## src/rtl/dmem_arbiter.sv

```systemverilog
// dmem_arbiter: two-port round-robin/fixed-priority arbiter sharing one single-port data memory
module dmem_arbiter #(
  parameter int ADDR_W     = 9,
  parameter int DATA_W     = 16,
  parameter bit FIXED_PRIO = 1'b0
) (
  input  logic              clk,
  input  logic              rst_n,
  input  logic              req0,
  input  logic              we0,
  input  logic [ADDR_W-1:0] addr0,
  input  logic [DATA_W-1:0] wdata0,
  output logic              ack0,
  input  logic              req1,
  input  logic              we1,
  input  logic [ADDR_W-1:0] addr1,
  input  logic [DATA_W-1:0] wdata1,
  output logic              ack1,
  output logic [DATA_W-1:0] rdata,
  output logic              busy,
  output logic              mem_read_write,
  output logic [ADDR_W-1:0] mem_addr,
  output logic [DATA_W-1:0] mem_data_in,
  input  logic [DATA_W-1:0] mem_data_out
);
  typedef enum logic [1:0] {IDLE, ACCESS, ACK} state_t;
  state_t state, state_nx;
  logic start, pick, winner, winner_nx, last_winner, last_winner_nx;
  logic ack0_nx, ack1_nx, rw_nx;
  logic [ADDR_W-1:0] addr_nx;
  logic [DATA_W-1:0] wdata_nx, rdata_nx;
  assign start = state == IDLE && (req0 || req1);
  assign pick  = req1 && (!req0 || (!FIXED_PRIO && !last_winner));
  assign busy  = state != IDLE;
  always_ff @(posedge clk)
    state <= !rst_n ? IDLE : state_nx;
  always_comb
    state_nx = state == IDLE ? (start ? ACCESS : IDLE) : state == ACCESS ? ACK : IDLE;
  always_comb begin
    winner_nx      = start ? pick : winner;
    last_winner_nx = state == ACK ? winner : last_winner;
    ack0_nx        = state == ACK && !winner;
    ack1_nx        = state == ACK && winner;
    rw_nx          = start && (pick ? we1 : we0);
    addr_nx        = start ? (pick ? addr1 : addr0) : mem_addr;
    wdata_nx       = start ? (pick ? wdata1 : wdata0) : mem_data_in;
    rdata_nx       = state == ACCESS && !mem_read_write ? mem_data_out : rdata;
  end
  always_ff @(posedge clk)
    if (!rst_n) begin
      winner         <= 1'b0;
      last_winner    <= 1'b1;
      ack0           <= 1'b0;
      ack1           <= 1'b0;
      mem_read_write <= 1'b0;
      mem_addr       <= '0;
      mem_data_in    <= '0;
      rdata          <= '0;
    end else begin
      winner         <= winner_nx;
      last_winner    <= last_winner_nx;
      ack0           <= ack0_nx;
      ack1           <= ack1_nx;
      mem_read_write <= rw_nx;
      mem_addr       <= addr_nx;
      mem_data_in    <= wdata_nx;
      rdata          <= rdata_nx;
    end
endmodule

```

## config.mk

```make
export PLATFORM = asap7
export DESIGN_NAME = dmem_arbiter
export DESIGN_NICKNAME = d
export VERILOG_FILES = /design/src/rtl/dmem_arbiter.sv
export SDC_FILE = /design/constraint.sdc
export NUM_CORES = 1
export LEC_CHECK = 0
export ABC_AREA = 1
export BUFFER_PORTS_ARGS = -buffer_cell BUFx2_ASAP7_75t_R
export CAP_MARGIN = 20
export CORE_ASPECT_RATIO = 1.25
export CORE_UTILIZATION = 35
export CORNER = WC
export CTS_CLUSTER_SIZE = 25
export DETAILED_ROUTE_END_ITERATION = 12
export HOLD_SLACK_MARGIN = 15.0
export SLEW_MARGIN = 15
export SYNTH_ARGS = -nofsm -noshare
export SYNTH_HDL_FRONTEND = slang
export SYNTH_SLANG_ARGS = --single-unit
```

## constraint.sdc

```tcl
# times in ps, capacitances in fF
create_clock -name clk -period 360 [get_ports clk]
set_clock_uncertainty 10 [all_clocks]
set_input_delay 54 -clock clk [delete_from_list [all_inputs] [get_ports clk]]
set_output_delay 54 -clock clk [all_outputs]
set_load 3 [all_outputs]
```

-- After elaboration in Yosys (flattened, before gate mapping)
Index checks and enable logic that the tools add are counted.
- equality and inequality tests: 2
- multiplexer cells: 6
- reductions and logical operators: 14
- operators with widths (kind ; number):
    $mux W16 ; 1
    $mux W9 ; 1
    $logic_and A1 B1 Y1 ; 6
    $logic_not A1 Y1 ; 4
    $mux W2 ; 2
    $eq A2 B1 Y1 const B ; 1
    $eq A2 B2 Y1 const B ; 1
    $logic_not A2 Y1 ; 1
    $logic_or A1 B1 Y1 ; 2
    $mux W1 ; 2
    $reduce_bool A2 Y1 ; 1
- register bits after elaboration: 48
- output and inout port bits: 45

-- Logic depth before layout (Yosys ltp)
Gate-level depths: netlist (run 1).
- depth after elaboration: 5
- gate-level depth with buffers: 6
- mapped depth without buffers: 5

-- Worst setup path before layout (run 1)
OpenSTA, ideal clock, no wires.
- kind: register to register
- start: register state[1]
- end: register winner
- library setup time: 28.7 ps
- arrival time: 297.3 ps
- path slack: 24.0 ps
- cell stages (with the launch flop): 6
- period minus slack after synthesis: 336.0 ps
- cell sequence: DFFHQNx1 > NAND2x2 > NOR2x2 > BUFx12f > NOR2x1 > OA21x2
- word-level cells in the longest chain between the ends: 2
- ends and longest elaborated chain (what ; RTL line ; text):
    start, declared ; 27 ; state_t state, state_nx;
    start signal, assigned ; 36 ; state <= !rst_n ? IDLE : state_nx;
    $logic_not A2 Y1 ; 32 ; assign start = state == IDLE && (req0 || req1);
    $logic_and A1 B1 Y1 ; 32 ;
    end signal, assigned ; 60 ; winner <= winner_nx;
    end, declared ; 28 ; logic start, pick, winner, winner_nx, last_winner, last_winner_nx;
No other way between the ends.
A chain may end at the register's enable or synchronous reset.

-- Worst setup path after layout (run 1)
- start: register state[0]
- end: register mem_data_in[14]
- word-level cells in the longest chain between the ends: 2
- ends and longest elaborated chain (what ; RTL line ; text):
    $logic_not A2 Y1 ; 32 ;
    $logic_and A1 B1 Y1 ; 32 ;
    end signal, assigned ; 66 ; mem_data_in <= wdata_nx;
    end, declared ; 23 ; output logic [DATA_W-1:0] mem_data_in,
No other way between the ends.

==> out/results.txt, run 1 <==
Clock network power share: 24.8%
Fraction of registers with async set or reset after synthesis: 0%
Slew HR: 49.2%
Status: complete, no violations
Yosys warnings: 1
Worst min path class: input port to flip-flop
Setup crit end kind: flip-flop
Minimum clock period: 347 ps
Antenna-violating nets left: 0
Final core occ: 52.8%
Psw: 0.116 mW
Crit-path max FO: 19
Pwr Total: 0.354 mW
Part of the power in registers: 40.6%
Root Driver: BUFx4
Clock Sink Count: 48
Wire per inst: 1.31 um
FF-to-FF Start: state[0]
Final GP Congestion: 0.526
Worst setup margin: 12.9 ps
Drt first pass iters: 2
Worst Max-Slew Pin Slew: 163 ps
Site row count: 43
IO buf count: 116
Syn nets: 409
Synth Instances: 337
Worst Path Buf+Inv: 3
Worst path arrival time: 404 ps
Post-CTS sizing: 0
Worst hold start: addr0[0]
Critical Path RT: 417 ps
Clk Latency, worst-skew pair: 85 ps
Setup slack at placement: 28.1 ps
Cts bufs inserted: 5
Sw frac: 32.8%
Area grow syn2layout: 47.6%
M2 Use GR: 14.4%
H-tree depth: 2
Die width: 11.4 um
Highest ir drop seen on vdd: 3240 uV
Fraction of layout cells with a size suffix above 1: 48.3%
# IOs: 117
Final setup fails: 0
Placed cell count: 529
Residual DRC: 0
Sequential area share after synthesis: 36.0%
Worst Hold End: mem_addr[0]
Setup Crit Path Kind: flip-flop to flip-flop
Initial drt markers: 15
Internal cell power: 0.237 mW
Max Clk Rate: 2880 MHz
Post-route setup TNS: 0 ps
Final WL: 842 um
Dpl hpwl: 626 um
P per Cell Area: 6170 nW/um2
Largest net degree at the start of global routing: 37
Final Hold Viols: 0
Synth Cell Area: 38.8 um2
Crit-path cells: NAND2x2, NOR2x2, BUFx6f, OAI21x1, INVx2, AOI21x1, BUFx2
M4 global-route usage: 3.48%
First-pass GRT wire length: 1.46 mm
Max Root-Sink Buffers: 2
Final Max Slew Viols: 0
Top delay family on crit path: flip-flops
M3 Resource Use GR: 13.2%
GR Util All Layers: 6.92%
R2R depth: 7
Vias in the first global route: 3,504
Synth Register Bits: 48
CORE AREA: 108 um2
CTS tree: built
CP max stage delay: 108 ps
Placement-stage cell area: 48.4 um2
Reg2Reg Setup Slack: 13 ps
CP max stage cell: DFFHQNx1
Combinational share of power: 34.6%
Vias: 3,241
Hold depth: 4
Die ar.: 157 um2
Clock Pin Slew Worst Setup and Hold Paths: 45 ps
Pleak: 657 nW
RSZ-0062 raised after global routing: false
Final #Nets: 628
Die height: 13.8 um
MaxCap Viol Count: 0
Initial core utilization: 35.8%
WHS: 17.1 ps
Total grt overflow: 0
Post-synth cell types: 19
Post-synth top flop: DFFHQNx1
GRT busiest layer: M2
Mean post-synth cell area: 0.115 um2
Final period util: 96.4%
Final instance area: 57.3 um2
Diodes inserted: 0
Crit start category: flip-flop
Layout Cells excl Fill: 643
Via density: 5.04
Reg2reg end: mem_data_in[14]
power by group through the flow:
stage	combinational, mW	sequential (mW)	clock [mW]
after floorplan	0.0820	0.148	0
after global placement	0.104	0.149	0
after detailed placement	0.105	0.149	0
after CTS	0.122	0.144	0.0904
after global routing	0.130	0.144	0.0935
final	0.122	0.144	0.0879
cells in the final DEF, fill, tap and decap left out:
master / n
BUFx4: 5
AO21x1: 16
NOR2x1: 7
OR3x1: 1
INVx2: 24
DFFHQNx1: 48
INVx6: 1
NOR3x1: 1
AND2x2: 1
BUFx24: 1
NOR2x2: 1
BUFx3: 4
NAND2x1: 41
NAND2x2: 2
INVx3: 1
OA21x2: 1
INVx1: 77
BUFx6f: 4
BUFx2: 224
AOI21x1: 41
AND3x1: 5
OAI21x1: 51
per-layer routing:
metal	vias to the layer above	routed length, um	part of all wire [%]
M2	1582	331	39
M7	-	0	0
M1	1443	-	-
M5	0	47	5.6
M6	0	0	0
M3	167	376	45
M4	49	87	10
worst max path at each step:
| stage | from | end | cells past startpoint |
|---|---|---|---|
| floorplan | state[1] | winner | 5 |
| global placement | state[0] | rdata[0] | 5 |
| CTS | state[1] | busy | 2 |
| detailed placement | state[1] | mem_addr[5] | 6 |
| finish | state[0] | mem_data_in[14] | 7 |
| global route | state[1] | mem_data_in[14] | 7 |
synth_stat cells, types with 3 or more instances:
master | count | area share (%)
BUFx6f | 5 | 1.9
BUFx12f | 3 | 2.0
NOR2x1 | 7 | 1.6
BUFx2 | 10 | 1.9
AND3x1 | 5 | 1.1
AOI21x1 | 41 | 12
INVx2 | 24 | 3.6
OAI21x1 | 51 | 15
AO21x1 | 16 | 3.6
INVx1 | 77 | 8.7
DFFHQNx1 | 48 | 36
NAND2x1 | 41 | 9.2
cell families after synthesis:
kind of cell,after synthesis,share of synthesized area (%)
AOI/OAI and AO/OA,109,31.5
buffers and inverters,121,18.5
DFF,48,36.0
and+or+nand+nor,59,13.9
worst reg2reg max path, stage by stage (launching register included):
cell      delay, ps
DFFHQNx1        108
NAND2x2          41
NOR2x2           32
BUFx6f           48
OAI21x1          28
INVx2            16
AOI21x1          17
BUFx2            29
flip-flops by register name, indices dropped and copies added (netlist names):
| name | cells |
|---|---|
| ack0 | 1 |
| last_winner | 1 |
| state | 2 |
| ack1 | 1 |
| winner | 1 |
| rdata | 16 |
| mem_addr | 9 |
| mem_read_write | 1 |
| mem_data_in | 16 |
what timing repair did:
| action | 4_1_cts | 5_1_grt |
|---|---|---|
| hold buffers | 99 | 4 |
| hold endpoints to repair | 42 | 4 |
| setup buffers | 1 | 2 |
| endpoints found under the setup margin | 1 | 15 |
cell type report:
cell class | count | area (um2)
Clock inverter | 2 | 0.190
Timing Repair Buffer | 232 | 17.3
Sequential cell | 48 | 14.0
Inverter | 101 | 4.77
Clock buffer | 6 | 0.948
Tap cell | 86 | 2.51
Multi-Input combinational cell | 168 | 17.6
Fill cell | 602 | 51.1
Power figures use the tool's default switching activity.
==> run 2, diff against run 1 <==
--- a/config.mk
+++ b/config.mk
@@ -9,11 +9,14 @@
 export BUFFER_PORTS_ARGS = -buffer_cell BUFx2_ASAP7_75t_R
 export CAP_MARGIN = 20
 export CORE_ASPECT_RATIO = 1.25
-export CORE_UTILIZATION = 35
+export CORE_UTILIZATION = 50
 export CORNER = WC
 export CTS_CLUSTER_SIZE = 25
 export DETAILED_ROUTE_END_ITERATION = 12
 export HOLD_SLACK_MARGIN = 15.0
+export PLACE_DENSITY = 0.81
+export RECOVER_POWER = 50
+export REMOVE_ABC_BUFFERS = 1
 export SLEW_MARGIN = 15
 export SYNTH_ARGS = -nofsm -noshare
 export SYNTH_HDL_FRONTEND = slang
==> out/results.txt, run 2 (synthesized netlist as in run 1, its figures left out) <==
Via density: 5.42 (was 5.04)
Die width: 9.88 um (was 11.4 um)
Die ar.: 117 um2 (was 157 um2)
Dpl hpwl: 591 um (was 626 um)
CORE AREA: 76.1 um2 (was 108 um2)
Minimum clock period: 348 ps (was 347 ps)
Max Root-Sink Buffers: 2 (unchanged)
P per Cell Area: 6120 nW/um2 (was 6170 nW/um2)
RSZ-0062 raised after global routing: true (was false)
Max layer used: M5 (unchanged)
Final Max Slew Viols: 0 (unchanged)
Post-route setup TNS: 0 ps (unchanged)
Final WL: 938 um (was 842 um)
Root Driver: BUFx2 (was BUFx4)
H-tree depth: 2 (unchanged)
Initial core utilization: 51.0% (was 35.8%)
M3 routed WL: 461 um (was 376 um)
Largest net degree at the start of global routing: 35 (was 37)
Area of the multi-input gates: 17.6 um2 (unchanged)
# IOs: 117 (unchanged)
Area grow syn2layout: 48.3% (was 47.6%)
Vias: 3,459 (was 3,241)
Total grt overflow: 0 (unchanged)
Pleak: 661 nW (was 657 nW)
Commonest non-fill, non-tap cells in the layout: 238 x BUFx2, 77 x INVx1, 51 x OAI21x1, 48 x DFFHQNx1 (was 224 x BUFx2, 77 x INVx1, 51 x OAI21x1, 48 x DFFHQNx1)
Initial drt markers: 67 (was 15)
Clock Pin Slew Worst Setup and Hold Paths: 72 ps (was 45 ps)
Clock Sink Count: 48 (unchanged)
CTS tree: built (unchanged)
Crit start category: flip-flop (unchanged)
Final #Nets: 637 (was 628)
Clk Latency, worst-skew pair: 86 ps (was 85 ps)
Setup crit end kind: output port (was flip-flop)
First-pass GRT wire length: 1.55 mm (was 1.46 mm)
Residual DRC: 0 (unchanged)
Drt first pass iters: 3 (was 2)
Final period util: 96.5% (was 96.4%)
Crit-path max FO: 4 (was 19)
Vias in the first global route: 3,639 (was 3,504)
Slew HR: 46.5% (was 49.2%)
Reg area: 14.0 um2 (unchanged)
IO buf count: 116 (unchanged)
Site row count: 36 (was 43)
Worst path arrival time: 284 ps (was 404 ps)
M2 wire length: 314 um (was 331 um)
Worst Max-Slew Pin Slew: 171 ps (was 163 ps)
M4 WL: 117 um (was 87 um)
Commonest non-fill, non-tap cell in the layout: BUFx2 (unchanged)
Critical Path Start: state[0] (unchanged)
Wire per inst: 1.47 um (was 1.31 um)
WHS: 22.6 ps (was 17.1 ps)
Fill count: 357 (was 602)
Critical Path RT: 296 ps (was 417 ps)
Antenna-violating nets left: 0 (unchanged)
Fraction of layout cells with a size suffix above 1: 49.1% (was 48.3%)
Diodes inserted: 0 (unchanged)
Largest regs: mem_data_in (16), rdata (16), mem_addr (9) (unchanged)
Die height: 11.9 um (was 13.8 um)
Pwr Total: 0.352 mW (was 0.354 mW)
Cts bufs inserted: 5 (unchanged)
Worst min path class: input port to flip-flop (unchanged)
Worst hold start: rst_n (was addr0[0])
Setup Crit Path Kind: flip-flop to output port (was flip-flop to flip-flop)
Final GP Congestion: 0.536 (was 0.526)
FF-to-FF Start: state[0] (unchanged)
Max Clk Rate: 2880 MHz (about the same)
Final Hold Viols: 0 (unchanged)
MaxCap Viol Count: 0 (unchanged)
Highest ir drop seen on vdd: 3740 uV (was 3240 uV)
Final setup fails: 0 (unchanged)
GR Util All Layers: 10.1% (was 6.92%)
Status: complete, no violations (unchanged)
==> run 2: cell types whose count changed in the layout (fill, tap and decap cells not counted), sizes merged <==
cell	delta
INV	-1
BUF	+10
==> run 2: report_power, final <==
group | total, mW | switching (mW) | internal (mW)
clock network | 0.0847 | 0.0414 | 0.0433
registers | 0.144 | 0.00448 | 0.139
logic | 0.123 | 0.0693 | 0.0536
==> run 2: layout make-up <==
type                       instances  area share (%)
timing repair buffer             241            31.3
multi-input combinational        168            30.6
sequential                        48            24.3
inverter                         101            8.28
tap                               72            3.65
clock buffer                       7            1.75
clock inverter                     1           0.127
==> run 2: path summary, 6_finish.rpt <==
| kind | cells past startpoint | to | slack (ps) |
|---|---|---|---|
| hold reg to reg | 1 | ack0 | 84 |
| setup / recovery | 2 | busy | 12 |
| setup reg to reg | 7 | mem_addr[0] | 13 |
| hold / removal | 4 | mem_data_in[8] | 23 |
==> run 2: per-layer routing <==
metal  up-vias  GRT usage, %
M7           -             0
M6           0             0
M5           0          3.24
M4          46          5.58
M3         208          21.5
M2        1744          19.0
M1        1461             -
==> run 2: per-stage QoR <==
step	std cells	util (%)	setup WS, ps	cell area [um2]
after CTS	628	74.5	0.703	56.7
after global routing	638	75.7	-5.06	57.6
after floorplan	317	-	-212	36.4
after detailed placement	514	62.9	27.8	47.9
after global placement	514	62.9	34.9	47.9
final	638	75.7	12.5	57.6
==> run 2: worst max-delay path: stages (launching register included) <==
cell	delay, ps
DFFHQNx1	120
NAND2x2	38
BUFx3	40
==> run 2: repair_timing <==
item / in CTS / in global routing
hold buffers: 105 / 6
gates resized for setup: 2 / 5
pin swaps: 0 / 1
endpoints found under the setup margin: 2 / 12
setup buffers: 1 / 4
hold endpoints to repair: 43 / 6
==> run 3, diff against run 2 <==
--- a/config.mk
+++ b/config.mk
@@ -16,7 +16,6 @@
 export HOLD_SLACK_MARGIN = 15.0
 export PLACE_DENSITY = 0.81
 export RECOVER_POWER = 50
-export REMOVE_ABC_BUFFERS = 1
 export SLEW_MARGIN = 15
 export SYNTH_ARGS = -nofsm -noshare
 export SYNTH_HDL_FRONTEND = slang
==> out/results.txt, run 3 (synthesized netlist as in run 1, its figures left out) <==
Status: complete, no violations (unchanged)
CORE AREA: 76.1 um2 (unchanged)
# IOs: 117 (unchanged)
H-tree depth: 2 (unchanged)
Final Hold Viols: 0 (unchanged)
Crit path depth: 7 (was 2)
Crit-path cells: NAND2x2, NOR2x2, BUFx10, OAI21x1, INVx2, AOI21x1, BUFx2 (was NAND2x2, BUFx3)
Diodes inserted: 0 (unchanged)
Clock Sink Count: 48 (unchanged)
First-pass GRT wire length: 1.50 mm (was 1.55 mm)
Placement-stage cell area: 48.0 um2 (was 47.9 um2)
Vias: 3,467 (was 3,459)
RSZ-0062 raised after global routing: true (unchanged)
Die width: 9.88 um (unchanged)
Antenna-violating nets left: 0 (unchanged)
Fraction of layout cells with a size suffix above 1: 49.1% (unchanged)
Worst Max-Slew Pin Slew: 168 ps (was 171 ps)
Residual DRC: 0 (unchanged)
Worst hold start: addr1[5] (was rst_n)
Top delay family on crit path: flip-flops (unchanged)
Max Root-Sink Buffers: 2 (unchanged)
Worst min path class: input port to flip-flop (unchanged)
IO buf count: 116 (unchanged)
Vias in the first global route: 3,621 (was 3,639)
M2 wire length: 298 um (was 314 um)
FF-to-FF Start: state[1] (was state[0])
Site row count: 36 (unchanged)
Root Driver: BUFx2 (unchanged)
Sw frac: 31.2% (was 32.7%)
Internal cell power: 0.253 mW (was 0.236 mW)
M4 WL: 103 um (was 117 um)
CP max stage cell: DFFHQNx1 (unchanged)
Final #Nets: 637 (unchanged)
Final Max Slew Viols: 0 (unchanged)
Psw: 0.115 mW (about the same)
Via density: 5.43 (was 5.42)
M3 routed WL: 443 um (was 461 um)
Drt first pass iters: 4 (was 3)
Final setup fails: 0 (unchanged)
Final GP Congestion: 0.536 (about the same)
MaxCap Viol Count: 0 (unchanged)
WHS: 21.8 ps (was 22.6 ps)
Commonest non-fill, non-tap cell in the layout: BUFx2 (unchanged)
Critical Path Start: state[1] (was state[0])
Setup Crit Path Kind: flip-flop to flip-flop (was flip-flop to output port)
Slew HR: 47.5% (was 46.5%)
Die ar.: 117 um2 (unchanged)
Setup crit end kind: flip-flop (was output port)
Clock Pin Slew Worst Setup and Hold Paths: 72 ps (about the same)
Worst path arrival time: 413 ps (was 284 ps)
Largest net degree at the start of global routing: 37 (was 35)
Combinational share of power: 33.9% (was 35.1%)
Critical path destination: mem_data_in[14] (was busy)
Crit start category: flip-flop (unchanged)
Area grow syn2layout: 49.2% (was 48.3%)
Critical Path RT: 419 ps (was 296 ps)
Total grt overflow: 0 (unchanged)
Initial core utilization: 51.0% (unchanged)
Final instance area: 57.9 um2 (was 57.6 um2)
Post-route setup TNS: 0 ps (unchanged)
Part of the power in registers: 39.0% (was 40.9%)
Minimum clock period: 354 ps (was 348 ps)
Clock network power share: 27.2% (was 24.0%)
Dpl hpwl: 607 um (was 591 um)
Initial drt markers: 49 (was 67)
Max Clk Rate: 2820 MHz (was 2880 MHz)
Pwr Total: 0.369 mW (was 0.352 mW)
GR Util All Layers: 9.71% (was 10.1%)
Largest regs: mem_data_in (16), rdata (16), mem_addr (9) (unchanged)
R2R depth: 7 (unchanged)
Pleak: 673 nW (was 661 nW)
Wire per inst: 1.41 um (was 1.47 um)
Die height: 11.9 um (unchanged)
Cts bufs inserted: 5 (unchanged)
Final WL: 898 um (was 938 um)
Reg2reg end: mem_data_in[14] (was mem_addr[0])
Crit-path max FO: 21 (was 4)
Highest ir drop seen on vdd: 3260 uV (was 3740 uV)
P per Cell Area: 6370 nW/um2 (was 6120 nW/um2)
CP max stage delay: 116 ps (was 120 ps)
Clk Latency, worst-skew pair: 87 ps (was 86 ps)
Worst Path Buf+Inv: 3 (was 1)
Commonest non-fill, non-tap cells in the layout: 240 x BUFx2, 77 x INVx1, 51 x OAI21x1, 48 x DFFHQNx1 (was 238 x BUFx2, 77 x INVx1, 51 x OAI21x1, 48 x DFFHQNx1)
CTS tree: built (unchanged)
Final period util: 98.4% (was 96.5%)
Reg2Reg Setup Slack: 6 ps (was 13 ps)
[run 3: cell types whose count changed in the layout (fill, tap and decap cells not counted), sizes merged]
| cell | previous run | this run |
|---|---|---|
| BUF | 248 | 249 |
| INV | 102 | 101 |
[run 3: cell type report]
cell class                      count  area (um2)
Clock buffer                        8        1.36
Multi-Input combinational cell    168        17.6
Fill cell                         362        18.2
Sequential cell                    48        14.0
Tap cell                           72        2.10
Timing Repair Buffer              241        18.1
Inverter                          101        4.77
[run 3: worst reg2reg max path, stage by stage, from the launching register on]
cell and delay (ps):
DFFHQNx1 116, NAND2x2 40, NOR2x2 30, BUFx10 51
OAI21x1 28, INVx2 17, AOI21x1 19, BUFx2 29
[run 3: how the worst min path moves through the flow]
stage	to	slack [ps]	depth (start not counted)
floorplan	rdata[10]	57	2
global placement	mem_data_in[12]	86	3
detailed placement	rdata[5]	86	3
CTS	mem_addr[8]	-2	5
global route	mem_addr[5]	16	6
finish	mem_addr[5]	22	6
[run 3: stage by stage]
stage | setup slack, ps | cells | util, %
2_1_floorplan | 24.0 | 337 | -
3_3_place_gp | 34.1 | 515 | 63.1
3_5_place_dp | 28.4 | 515 | 63.1
4_1_cts | 2.04 | 630 | 75.2
5_1_grt | -5.01 | 638 | 76.1
6_report | 5.86 | 638 | 76.1
[run 3: power groups by stage]
stage | logic [mW] | registers, mW | clock network [mW]
2_1_floorplan | 0.0820 | 0.148 | 0
3_3_place_gp | 0.103 | 0.149 | 0
3_5_place_dp | 0.105 | 0.149 | 0
6_report | 0.125 | 0.144 | 0.100
5_1_grt | 0.132 | 0.145 | 0.105
4_1_cts | 0.122 | 0.144 | 0.101
[run 3: timing repair]
item,CTS,global route
pin swaps,0,1
hold buffers,106,5
cloned,0,0
hold endpoints to repair,46,5
resized for setup,2,5
setup endpoints to repair,2,13
setup buffers,1,3
[run 3: per-layer routing]
layer | vias to the layer above | share of wire (%) | track usage [%]
M6 | 0 | 0 | 0
M1 | 1461 | - | -
M7 | - | 0 | 0
M4 | 55 | 11 | 4.09
M5 | 0 | 5.8 | 3.85
M3 | 208 | 49 | 20.7
M2 | 1743 | 33 | 18.7
